[src/rtl/mem_stage.sv]
// mem_stage: memory stage of the 16-bit pipelined core.
// Retires non-memory ops in one cycle, and runs LOAD/STORE over a
// request/ready handshake with a timeout abort. The writeback bundle
// is registered and fed back to Decode.
module mem_stage #(
    parameter int unsigned MEM_TIMEOUT = 255,
    parameter logic [3:0]  LOAD_OP     = 4'b1100,
    parameter logic [3:0]  STORE_OP    = 4'b1110
) (
    input  logic        clk,
    input  logic        reset,
    input  logic        ex_valid,
    input  logic [4:0]  ex_control,
    input  logic [15:0] ex_result,
    input  logic [15:0] ex_store_data,
    input  logic [5:0]  ex_dest,
    input  logic        ex_write_enable,
    output logic        stall,
    output logic        mem_req,
    output logic        mem_we,
    output logic [15:0] mem_addr,
    output logic [15:0] mem_wdata,
    input  logic        mem_ready,
    input  logic [15:0] mem_rdata,
    output logic        wb_valid,
    output logic [4:0]  wb_control,
    output logic [5:0]  wb_dest,
    output logic [15:0] wb_data,
    output logic        wb_write_enable,
    output logic        wb_error
);

    localparam logic [0:0] S_IDLE = 1'b0;
    localparam logic [0:0] S_WAIT = 1'b1;

    // Counter value on the last tolerated WAIT edge; the next ready-less
    // edge brings the count to MEM_TIMEOUT and aborts the access.
    localparam logic [7:0] LP_CNT_LAST = 8'(MEM_TIMEOUT - 1);

    logic [0:0]  r_state;
    logic [7:0]  r_cnt;
    logic        r_mem_req;
    logic        r_mem_we;
    logic [15:0] r_mem_addr;
    logic [15:0] r_mem_wdata;
    logic [4:0]  r_cap_control;
    logic [5:0]  r_cap_dest;
    logic        r_cap_we;
    logic        r_wb_valid;
    logic [4:0]  r_wb_control;
    logic [5:0]  r_wb_dest;
    logic [15:0] r_wb_data;
    logic        r_wb_write_enable;
    logic        r_wb_error;

    logic        w_is_load;
    logic        w_is_store;
    logic        w_is_mem;

    // Opcode decode of the instruction currently presented by Execute
    always_comb begin
        w_is_load  = (ex_control[3:0] == LOAD_OP);
        w_is_store = (ex_control[3:0] == STORE_OP);
        w_is_mem   = w_is_load || w_is_store;
    end

    // Stage state machine: accept, memory handshake, timeout and writeback
    always_ff @(posedge clk) begin
        if (reset) begin
            r_state           <= S_IDLE;
            r_cnt             <= '0;
            r_mem_req         <= 1'b0;
            r_mem_we          <= 1'b0;
            r_mem_addr        <= '0;
            r_mem_wdata       <= '0;
            r_cap_control     <= '0;
            r_cap_dest        <= '0;
            r_cap_we          <= 1'b0;
            r_wb_valid        <= 1'b0;
            r_wb_control      <= '0;
            r_wb_dest         <= '0;
            r_wb_data         <= '0;
            r_wb_write_enable <= 1'b0;
            r_wb_error        <= 1'b0;
        end else begin
            r_wb_valid <= 1'b0;
            r_wb_error <= 1'b0;
            case (r_state)
                S_IDLE: begin
                    if (ex_valid) begin
                        if (w_is_mem) begin
                            r_mem_req     <= 1'b1;
                            r_mem_we      <= w_is_store;
                            r_mem_addr    <= ex_result;
                            r_mem_wdata   <= w_is_store ? ex_store_data : '0;
                            r_cap_control <= ex_control;
                            r_cap_dest    <= ex_dest;
                            r_cap_we      <= ex_write_enable;
                            r_cnt         <= '0;
                            r_state       <= S_WAIT;
                        end else begin
                            r_wb_valid        <= 1'b1;
                            r_wb_control      <= ex_control;
                            r_wb_dest         <= ex_dest;
                            r_wb_data         <= ex_result;
                            r_wb_write_enable <= ex_write_enable;
                        end
                    end
                end
                default: begin
                    // Completion is checked first so a ready on the
                    // timeout edge still retires cleanly.
                    if (mem_ready) begin
                        r_mem_req         <= 1'b0;
                        r_state           <= S_IDLE;
                        r_wb_valid        <= 1'b1;
                        r_wb_control      <= r_cap_control;
                        r_wb_dest         <= r_cap_dest;
                        r_wb_data         <= r_mem_we ? r_mem_addr : mem_rdata;
                        r_wb_write_enable <= r_mem_we ? 1'b0 : r_cap_we;
                    end else begin
                        r_cnt <= r_cnt + 8'd1;
                        if (r_cnt == LP_CNT_LAST) begin
                            r_mem_req         <= 1'b0;
                            r_state           <= S_IDLE;
                            r_wb_valid        <= 1'b1;
                            r_wb_error        <= 1'b1;
                            r_wb_control      <= r_cap_control;
                            r_wb_dest         <= r_cap_dest;
                            r_wb_data         <= '0;
                            r_wb_write_enable <= 1'b0;
                        end
                    end
                end
            endcase
        end
    end

    assign stall           = (r_state == S_WAIT);
    assign mem_req         = r_mem_req;
    assign mem_we          = r_mem_we;
    assign mem_addr        = r_mem_addr;
    assign mem_wdata       = r_mem_wdata;
    assign wb_valid        = r_wb_valid;
    assign wb_control      = r_wb_control;
    assign wb_dest         = r_wb_dest;
    assign wb_data         = r_wb_data;
    assign wb_write_enable = r_wb_write_enable;
    assign wb_error        = r_wb_error;

endmodule

[config.mk]
export PLATFORM = ihp-sg13g2
export DESIGN_NAME = mem_stage
export DESIGN_NICKNAME = d
export VERILOG_FILES = /design/src/rtl/mem_stage.sv
export SDC_FILE = /design/constraint.sdc
export NUM_CORES = 1
export LEC_CHECK = 0
export BUFFER_PORTS_ARGS = -buffer_cell sg13g2_buf_2
export CORE_ASPECT_RATIO = 0.8
export CORE_MARGIN = 20
export CORE_UTILIZATION = 54
export DETAILED_ROUTE_END_ITERATION = 12
export GPL_TIMING_DRIVEN = 0
export HOLD_SLACK_MARGIN = 0.12
export PLACE_DENSITY = 0.8
export SKIP_CTS_REPAIR_TIMING = 1
export SYNTH_ARGS = -nofsm -noshare
export SYNTH_HDL_FRONTEND = slang
export SYNTH_SLANG_ARGS = --single-unit
[constraint.sdc]
create_clock -name clk -period 2.3 [get_ports clk]
set_input_delay 0.23 -clock clk [delete_from_list [all_inputs] [get_ports clk]]
set_output_delay 0.23 -clock clk [all_outputs]
set_load 0.05 [all_outputs]
Word level (Yosys, flattened, before mapping)
Cells that the tools add are included.
{"block": "op_classes", "add_sub_neg": 1, "eq_ne": 6, "muxes": 41, "n_bitwise": 1, "reduce_logical": 8}
{"operator": "$mux W16", "count": 7}
{"operator": "$mux W8", "count": 4}
{"operator": "$mux W6", "count": 5}
{"operator": "$mux W5", "count": 5}
{"operator": "$mux W1", "count": 20}
{"operator": "$reduce_and A3 Y1", "count": 4}
{"operator": "$add A8 B1 Y8 const B", "count": 1}
{"operator": "$eq A4 B4 Y1 const B", "count": 2}
{"operator": "$eq A8 B8 Y1 const B", "count": 1}
{"operator": "$ne A2 B2 Y1 const B", "count": 2}
{"operator": "$reduce_bool A2 Y1", "count": 2}
{"operator": "$ne A3 B2 Y1 const B", "count": 1}
{"operator": "$reduce_or A3 Y1", "count": 1}
{"operator": "$logic_or A1 B1 Y1", "count": 1}
{"operator": "$not A1 Y1", "count": 1}
{"block": "totals", "register_bits": 85, "input_bits": 64, "output_inout_bits": 65, "word_cells": 72}

Logic depth before layout (Yosys ltp)
Gate-level depths: netlist of the first run.
{"block": "depth", "ltp_word": 5, "ltp_mapped": 7, "mapped_depth_nobuf": 4}

Worst setup path after synthesis of the first run
No wires, ideal clock.
{"block": "synth_timing", "path_kind": "register to register", "start": "register r_mem_we (netlist: mem_we)", "end": "register r_wb_data[10] (netlist: wb_data[10])", "setup_ns": 0.122, "t_arrival_ns": 1.125, "t_required_ns": 2.178, "slack_ns": 1.054, "path_stages_with_launch": 7, "path_buffers": 2, "period_less_slack_ns": 1.246, "path_cell_list": "dfrbpq_1 -> buf_2 -> buf_1 -> mux2_1 -> a22oi_1 -> nor2_1 -> mux2_1"}
{"block": "synth_between", "elab_chain_len": 3}
{"element": "start, declared", "line_no": "43", "rtl": "logic r_mem_we;"}
{"element": "start signal, assigned", "line_no": "93", "rtl": "r_mem_we <= w_is_store;"}
{"element": "$mux W16", "line_no": "119", "rtl": "r_wb_data <= r_mem_we ? r_mem_addr : mem_rdata;"}
{"element": "$mux W16", "line_no": "113", "rtl": "if (mem_ready) begin"}
{"element": "$mux W16", "line_no": "88", "rtl": "case (r_state)"}
{"element": "end signal, assigned", "line_no": "105", "rtl": "r_wb_data <= ex_result;"}
{"element": "end signal, assigned", "line_no": "119"}
{"element": "end, declared", "line_no": "52", "rtl": "logic [15:0] r_wb_data;"}
No other way between the ends.
A chain may end at the register's enable or synchronous reset.

Final worst setup path of the first run
{"block": "layout_timing", "start": "input port ex_control[0]", "end": "register r_wb_control[0] (netlist: wb_control[0])"}
{"block": "layout_between", "elab_chain_len": 4, "word_cells_on_any_way": 8, "cone_classes": "eq/ne: 3; mux: 3; reduce/logical: 2"}
{"element": "start, declared", "line_no": "13", "rtl": "input logic [4:0] ex_control,"}
{"element": "$eq A4 B4 Y1, on equally long branches", "line_no": "62, 63"}
{"element": "$logic_or A1 B1 Y1", "line_no": "64", "rtl": "w_is_mem = w_is_load || w_is_store;"}
{"element": "$ne A2 B2 Y1 (no line)"}
{"element": "$reduce_and A3 Y1 (no line)"}
{"element": "end signal, assigned", "line_no": "103", "rtl": "r_wb_control <= ex_control;"}
{"element": "end signal, assigned", "line_no": "117", "rtl": "r_wb_control <= r_cap_control;"}
{"element": "end signal, assigned", "line_no": "128", "rtl": "r_wb_control <= r_cap_control;"}
{"element": "end, declared", "line_no": "50", "rtl": "logic [4:0] r_wb_control;"}
Several ways; a longest one is shown, not always the timed one. The select of a mux whose other input is x is not followed.

==> results.cfg, run 1 <==
[logic_synthesis]
synthMuxAreaShare = 0.08115
synth_area_per_cell_um2 = 17.44
synth_xor_area_frac = 0
synth.cell_area_um2 = 7602
synth_compound_area_frac = 0.1395
yosysWarnings = 1
synth_top_area_frac = 0.5478
synth-simple-area-share = 0.1518
synth.ff_latch_count = 85
synth_area_leader_cell = dfrbpq_1
postSynthCellCount = 436
ys_seq_area_frac = 0.5478
synth_area_leaders = dfrbpq_1, mux2_1, nand2_1, o21ai_1, a21oi_1
synth_comb_area_leader = simple AND/OR/NAND/NOR gates
synth_cell_types = 32

[sta]
clock_skew_ns = 0.002876
period_minus_slack_ns = 1.887
finalSetupViolations = 0
clock.fmax_mhz = 530.0
drv_slew = 0
rsz0062_at_grt = false
drv_fanout = 1
hold_slack_ns = 0.1461
fin_setup_tns_ns = 0
worstMarginPinSlew_ns = 0.3142
period_share = 0.8203
hold_violations = 0
slew_headroom = 0.8747

[setup_path]
critPathCaptureType = register
cp.arrival_ns = 2.08
rr_startpoint = r_cnt[4]
ff2ff_setup_slack_ns = 0.52
r2r_cells = 8
startpoint_type = input pin
crit_end = wb_control[0]
setup.worst_path.class = in -> reg
critPathLaunch = ex_control[0]
crit_required_ns = 2.50
worstPathMaxFanout = 8
reg2reg_to = wb_control[0]

[finish]
syn_to_final_growth_pct = 41.15
drive_gt1_frac = 0.2239
fin_nets = 801
num_antenna_cells = 0
layout_common_cells = buf_2, dfrbpq_1, tiehi
layout_commonest_cell = buf_2

[global_route]
gr-total-overflow = 0
grt_pass1_wl_mm = 26.83
antenna_found_initial = 0
grt_usage = 0.09484
grt_pass1_vias = 3827
grt_max_degree = 17

[route]
wirelength_mm = 18.83
drc_errors = 0
avgViaCountPerCell = 5.365
wl_per_cell_um = 25.24
drt-pass1-iter-count = 4
postRouteAntennaNets = 0
drt_iter0_markers = 183
num_vias = 4002

[pwr]
p_leak_nw = 251.3
power_density_nw_per_um2 = 315.8
ir_drop_v = 0.007487
total_power_mw = 3.389

[clock_network]
cts_htree_levels = 4
cts_tree = built
clk_pin_slew_ns = 0.03
clock_latency_ns = 0.33
root_buffer = buf_4
clock-sinks = 85
numCtsBuffers = 17
clk_path_buf_depth = 2

[floorplan]
io_pins = 129
core-area_um2 = 13520
die-area_um2 = 25230
die_y_um = 146.1
fp.dieW_um = 172.7
taps = 0
start_util = 0.5623
fp-row-count = 27

[min_path]
whs_path_depth = 3
hold_class = in -> reg

[run_status]
status = finished with violations
failed_checks = fanout limit

[place]
gp_routability_congestion = 0.5333
dpl.hpwl_mm = 14.39
port_buffers = 127

[run]
maxCapViolations = 0
[layer usage]
| metal | vias up | wire (µm) | track usage |
|---|---|---|---|
| Metal5 | - | 5 | 0 |
| Metal4 | 2 | 808 | 0.001239 |
| Metal3 | 132 | 8092 | 0.1517 |
| Metal2 | 1808 | 9923 | 0.2343 |
| Metal1 | 2060 | - | - |
[cells in the mapped netlist]
cell type  number
tiehi           1
nand3_1         7
nand2b_2        1
or3_1           1
buf_4           2
nand2_2         8
buf_2           2
mux2_1         34
a21oi_2         1
nor2_2          1
a221oi_1       13
buf_8           4
a21oi_1        33
buf_16          1
nand3b_1        2
or4_1           2
inv_1          49
nor2_1         24
buf_1          20
and2_1          3
dfrbpq_1       85
nand4_1         1
a21o_1          6
nand2b_1        3
nor4_2          2
nor2b_2         1
nor2b_1        16
nor3_1          3
a22oi_1        16
and4_1          1
nand2_1        59
o21ai_1        34
[sequential cells by signal (all words and copies together), names as in the netlist, 5 cells and up]
signal and flops:
wb_control 5, wb_data 16, wb_dest 6, mem_wdata 16, r_cnt 8, r_cap_dest 6
r_cap_control 5, mem_addr 16
[final cells by class]
| type | count | area (µm²) |
|---|---|---|
| sequential | 85 | 4164 |
| multi-input combinational | 272 | 2832 |
| fill | 557 | 2791 |
| timing repair buffer | 198 | 2067 |
| tie | 85 | 616.9 |
| clock buffer | 17 | 391.9 |
| buffer | 29 | 332.0 |
| inverter | 49 | 266.7 |
| clock inverter | 11 | 59.88 |
[worst max-delay path: stages]
cell and delay (ns):
dlygate4sd3_1 0.36, buf_2 0.08, nand3b_1 0.14, buf_4 0.14
a221oi_1 0.27, buf_8 0.15, buf_1 0.27, buf_16 0.15
buf_1 0.17, a221oi_1 0.11
[logic make-up (layout without fill, tap and decap cells)]
| family | after synthesis | count (layout) |
|---|---|---|
| flip-flops | 85 | 85 |
| buffers and inverters | 78 | 304 |
| AO/OA/AOI/OAI | 103 | 103 |
| other | 1 | 85 |
| AND/OR/NAND/NOR | 135 | 135 |
| multiplexers | 34 | 34 |
[stage by stage]
stage / area (µm²) / util / worst slack (ns) / std cells
after floorplan: 8212 / - / 1.054 / 520
after global placement: 9364 / 0.6926 / 0.9088 / 647
after detailed placement: 9560 / 0.7071 / 0.4794 / 674
after CTS: 10010 / 0.7405 / 0.5362 / 702
after global routing: 10730 / 0.7936 / 0.3847 / 746
final: 10730 / 0.7936 / 0.4134 / 746
[worst min path at each step]
stage,startpoint,endpoint,slack [ns]
floorplan,r_cap_control[0],r_cap_control[0],0.25
global placement,r_cap_control[0],r_cap_control[0],0.27
detailed placement,r_cap_control[0],r_cap_control[0],0.28
CTS,ex_store_data[10],mem_wdata[10],0.04
global route,mem_ready,wb_write_enable,0.14
finish,mem_ready,wb_write_enable,0.15
[where the power goes]
group | internal, mW | switching [mW]
sequential | 2.06 | 0.0174
clock | 0.539 | 0.394
combinational | 0.165 | 0.212
total | 2.76 | 0.624
No activity file was read; power rests on OpenSTA's default activity.
==> inputs of run 2 (changes only) <==
--- a/config.mk
+++ b/config.mk
@@ -8,11 +8,11 @@
 export BUFFER_PORTS_ARGS = -buffer_cell sg13g2_buf_2
 export CORE_ASPECT_RATIO = 0.8
 export CORE_MARGIN = 20
-export CORE_UTILIZATION = 54
+export CORE_UTILIZATION = 53
 export DETAILED_ROUTE_END_ITERATION = 12
 export GPL_TIMING_DRIVEN = 0
 export HOLD_SLACK_MARGIN = 0.12
-export PLACE_DENSITY = 0.8
+export PLACE_DENSITY = 0.79
 export SKIP_CTS_REPAIR_TIMING = 1
 export SYNTH_ARGS = -nofsm -noshare
 export SYNTH_HDL_FRONTEND = slang
==> constraint.sdc (replaced) <==
create_clock -name clk -period 1.9 [get_ports clk]
set_input_delay 0.19 -clock clk [delete_from_list [all_inputs] [get_ports clk]]
set_output_delay 0.19 -clock clk [all_outputs]
set_load 0.05 [all_outputs]
==> run 2 against run 1 <==
The run still ends with fanout limit unresolved. Clock skew is 0.0014 ns higher. Critical path depth stayed put. Sequential power is 21% higher. Worst setup slack worse by 0.34 ns. Highest routed layer is now Metal4. Largest power group unchanged. Worst hold slack better by 0.050 ns. Non-clock buffer count is 2 higher. First-iteration DRC count is 36% higher. Clock power is 21% higher.
==> results.cfg, run 2 (same netlist as run 1, synthesis figures left out) <==
[finish]
num_antenna_cells = 0
layout_common_cells = buf_2, dfrbpq_1, tiehi
multi_input_area_um2 = 2832
fin_nets = 803
final_cell_area_um2 = 10760
layout_commonest_cell = buf_2
seqCellArea_um2 = 4164
syn_to_final_growth_pct = 41.57
drive_gt1_frac = 0.2233
fillers = 562
final_util = 0.7903

[route]
wl_metal3_mm = 8.175
metal4RoutedLength_um = 729
drt-pass1-iter-count = 4
wl_metal2_mm = 10.06
num_vias = 4001
drt_iter0_markers = 248
wl_per_cell_um = 25.35
drc_errors = 0
postRouteAntennaNets = 0
avgViaCountPerCell = 5.349
wirelength_mm = 18.96

[global_route]
gr-total-overflow = 0
grt_max_degree = 17
antenna_found_initial = 0
grt_pass1_wl_mm = 26.91
grt_usage = 0.09363
grt_pass1_vias = 3998

[place]
dpl.hpwl_mm = 14.38
dpl_cell_area_um2 = 9560
port_buffers = 127
pre_cts_ws_ns = 0.1253
gp_routability_congestion = 0.5763

[floorplan]
die_y_um = 147.1
fp.dieW_um = 173.9
die-area_um2 = 25580
core-area_um2 = 13620
fp-row-count = 27
start_util = 0.5582
taps = 0
io_pins = 129

[run_status]
failed_checks = fanout limit
status = finished with violations

[sta]
period_minus_slack_ns = 1.826
slew_headroom = 0.8782
worst_slack_ns = 0.07408
drv_fanout = 1
period_share = 0.9610
clock_skew_ns = 0.004312
rsz0062_at_grt = false
fin_setup_tns_ns = 0
hold_slack_ns = 0.1965
hold_violations = 0
clock.fmax_mhz = 547.7
worstMarginPinSlew_ns = 0.3053
drv_slew = 0
finalSetupViolations = 0

[setup_path]
cp_top_family = buffers and inverters
ff2ff_setup_slack_ns = 0.15
critPathBufInv = 7
setup.worst_path.class = in -> reg
critPathCaptureType = register
slowest_delay_ns = 0.37
worstPathCellList = dlygate4sd3_1 > buf_2 > and2_1 > buf_1 > a221oi_1 > buf_8 > buf_1 > buf_16 > buf_1 > a221oi_1
crit_top_cell = buf_1
cp.arrival_ns = 2.02
startpoint_type = input pin
worstPathMaxFanout = 8
cpMaxStageDelayCell = dlygate4sd3_1
crit_required_ns = 2.09

[clock_network]
clock-sinks = 85
cts_tree = built
root_buffer = buf_4
clk_path_buf_depth = 2
cts_htree_levels = 4
numCtsBuffers = 17
clock_latency_ns = 0.33
clk_pin_slew_ns = 0.04

[pwr]
ir_drop_v = 0.006253
power_density_nw_per_um2 = 381.5
p_leak_nw = 257.6

[run]
maxCapViolations = 0

[min_path]
hold_class = in -> reg
run 2: cell count changes in the layout (fill, tap and decap cells not counted), sizes merged:
cell,change
dlygate4sd3,+2
run 2: routing by layer:
layer   part of all wire  GRT usage  up-vias
Metal4             0.038          0        0
Metal1                 -          -     2063
Metal2              0.53     0.2257     1826
Metal3              0.43     0.1568      112
Metal5                 0          0        -
run 2: final timing paths:
path                         start                to  depth (start not counted)
setup / recovery         mem_ready        wb_dest[4]                         10
hold / removal               reset          wb_error                          3
setup reg to reg          r_cnt[4]        wb_dest[4]                          8
hold reg to reg   r_cap_control[0]  r_cap_control[0]                          2
run 2: worst min-delay path, delay by kind of cell:
kind          cells  cell delay [ns]
buf+inv           2             0.25
simple gates      1             0.05
run 2: final cells by class:
type / instances / share of cell area
Sequential cell: 85 / 0.3869
Multi-Input combinational cell: 272 / 0.2631
Timing Repair Buffer: 200 / 0.1950
Tie cell: 85 / 0.05732
Clock buffer: 17 / 0.03641
Buffer: 29 / 0.03085
Inverter: 49 / 0.02478
Clock inverter: 11 / 0.005563
run 2: through the flow:
| stage | instances | power (mW) |
|---|---|---|
| 6_report | 748 | 4.106 |
| 5_1_grt | 748 | 4.226 |
| 4_1_cts | 702 | 4.058 |
| 3_5_place_dp | 674 | 2.933 |
| 3_3_place_gp | 647 | 2.914 |
| 2_1_floorplan | 520 | 2.785 |
run 2: power breakdown:
group          total, mW  internal (mW)  switching [mW]
Combinational      0.457          0.201           0.257
Sequential          2.52           2.50          0.0207
Clock               1.13          0.652           0.481
Total               4.11           3.35           0.758
==> inputs of run 3 (changes only) <==
--- a/config.mk
+++ b/config.mk
@@ -12,6 +12,7 @@
 export DETAILED_ROUTE_END_ITERATION = 12
 export GPL_TIMING_DRIVEN = 0
 export HOLD_SLACK_MARGIN = 0.12
+export MAX_ROUTING_LAYER = Metal4
 export PLACE_DENSITY = 0.79
 export SKIP_CTS_REPAIR_TIMING = 1
 export SYNTH_ARGS = -nofsm -noshare
==> constraint.sdc (replaced) <==
create_clock -name clk -period 1.9 [get_ports clk]
set_input_delay 0.19 -clock clk [delete_from_list [all_inputs] [get_ports clk]]
set_output_delay 0.19 -clock clk [all_outputs]
set_load 0.1 [all_outputs]
==> run 3 against run 2 <==
The run still ends with fanout limit unresolved. Global-route usage grew 3.7 points. Flip-flop and latch count stayed put. Clock power about the same. First-iteration DRC count fell by 5.6%. Sequential power hardly changed. Combinational power rose by 22%. Non-clock buffer count decreased by 1. Register-to-register slack hardly changed. Total power up 2.5%. Via count grew 0.35%. Critical path depth unchanged.
==> results.cfg, run 3 (same netlist as run 1, synthesis figures left out) <==
[run_status]
status = finished with violations
failed_checks = fanout limit

[setup_path]
crit_top_cell = buf_1
setup.worst_path.class = in -> reg
r2r_cells = 8
startpoint_type = input pin
worstPathCellList = dlygate4sd3_1 > buf_2 > and2_1 > buf_1 > a221oi_1 > buf_8 > buf_1 > buf_16 > buf_1 > a221oi_1
crit_end = wb_dest[4]
cp_top_family = buffers and inverters
cpMaxStageDelayCell = dlygate4sd3_1
ff2ff_setup_slack_ns = 0.14
critPathLaunch = mem_ready
worstPathMaxFanout = 8
slowest_delay_ns = 0.37
critPathBufInv = 7
cp.arrival_ns = 2.03
reg2reg_to = wb_dest[4]
cp.depth = 10
rr_startpoint = r_cnt[4]
crit_required_ns = 2.09
critPathCaptureType = register

[route]
drc_errors = 0
num_vias = 4015
wirelength_mm = 19.00
drt_iter0_markers = 234
postRouteAntennaNets = 0
avgViaCountPerCell = 5.375
wl_metal3_mm = 8.156
wl_metal2_mm = 10.33
drt-pass1-iter-count = 4
highest_layer = Metal4
metal4RoutedLength_um = 514
wl_per_cell_um = 25.44

[finish]
stdcell_count = 747
fin_nets = 802
fillers = 562
layout_common_cells = buf_2, dfrbpq_1, tiehi
syn_to_final_growth_pct = 41.36
final_cell_area_um2 = 10750
final_util = 0.7891
drive_gt1_frac = 0.2236
num_antenna_cells = 0
layout_commonest_cell = buf_2

[sta]
clock.fmax_mhz = 544.2
hold_slack_ns = 0.1976
period_share = 0.9671
period_minus_slack_ns = 1.838
drv_fanout = 1
hold_violations = 0
rsz0062_at_grt = false
clock_skew_ns = 0.003618
slew_headroom = 0.8774
worst_slack_ns = 0.06242
finalSetupViolations = 0
worstMarginPinSlew_ns = 0.3075
fin_setup_tns_ns = 0
drv_slew = 0

[floorplan]
die-area_um2 = 25580
taps = 0
core-area_um2 = 13620
fp.dieW_um = 173.9
fp-row-count = 27
io_pins = 129
die_y_um = 147.1
start_util = 0.5582

[pwr]
clockPowerShare = 0.269
power_density_nw_per_um2 = 391.4
ir_drop_v = 0.006233
p_int_mw = 3.347
switching_share = 0.2042
total_power_mw = 4.207
p_switching_mw = 0.8589
power_frac_comb = 0.133
p_leak_nw = 258.4
power.sequential.fraction = 0.598

[place]
pre_cts_ws_ns = 0.1253
dpl.hpwl_mm = 14.38
port_buffers = 127
dpl_cell_area_um2 = 9560
dpl.cell_count = 674
gp_routability_congestion = 0.7023

[clock_network]
numCtsBuffers = 17
clk_path_buf_depth = 2
clock_latency_ns = 0.33
clk_pin_slew_ns = 0.04
root_buffer = buf_4
cts_tree = built
clock-sinks = 85
cts_htree_levels = 4

[global_route]
grt_usage = 0.1305
grt_pass1_vias = 4029
antenna_found_initial = 0
grt_pass1_wl_mm = 26.99
grt_max_degree = 17
gr-total-overflow = 0

[min_path]
hold_class = in -> reg

[run]
maxCapViolations = 0
==> run 3: final cells by class <==
cell class / count / area [µm²] / share of cell area
Multi-Input combinational cell: 272 / 2832 / 0.2635
Tie cell: 85 / 616.9 / 0.05740
Clock inverter: 11 / 59.88 / 0.005571
Buffer: 29 / 332.0 / 0.03090
Inverter: 49 / 266.7 / 0.02482
Timing Repair Buffer: 199 / 2083 / 0.1938
Sequential cell: 85 / 4164 / 0.3875
Clock buffer: 17 / 391.9 / 0.03647
==> run 3: power groups by stage <==
stage               registers, mW  logic [mW]  clock network [mW]
floorplan                    2.73       0.156                   0
global route                 2.52       0.590                1.22
global placement             2.54       0.476                   0
detailed placement           2.54       0.493                   0
finish                       2.52       0.559                1.13
CTS                          2.52       0.495                1.15
==> run 3: worst register-to-register path, delay by kind of cell, from the launching register on <==
kind                   cells  stage delay [ns]
AND/OR/NAND/NOR            2             0.37
AO/OA/AOI/OAI              2             0.35
flip-flops                 1             0.24
buffers and inverters      4             0.64
==> run 3: worst min-delay path by stage <==
stage | end | startpoint | slack (ns) | cells past startpoint
2_1_floorplan | r_cap_control[0] | r_cap_control[0] | 0.25 | 2
3_3_place_gp | r_cap_control[0] | r_cap_control[0] | 0.27 | 2
3_5_place_dp | r_cap_control[0] | r_cap_control[0] | 0.27 | 2
4_1_cts | mem_wdata[13] | ex_store_data[13] | 0.003 | 3
5_1_grt | wb_control[3] | ex_valid | 0.20 | 4
6_report | mem_wdata[0] | ex_valid | 0.20 | 5
==> run 3: per-layer routing <==
layer | vias up | track usage
Metal1 | 2059 | -
Metal2 | 1843 | 0.2257
Metal3 | 113 | 0.1569
Metal4 | 0 | 0
Metal5 | - | -
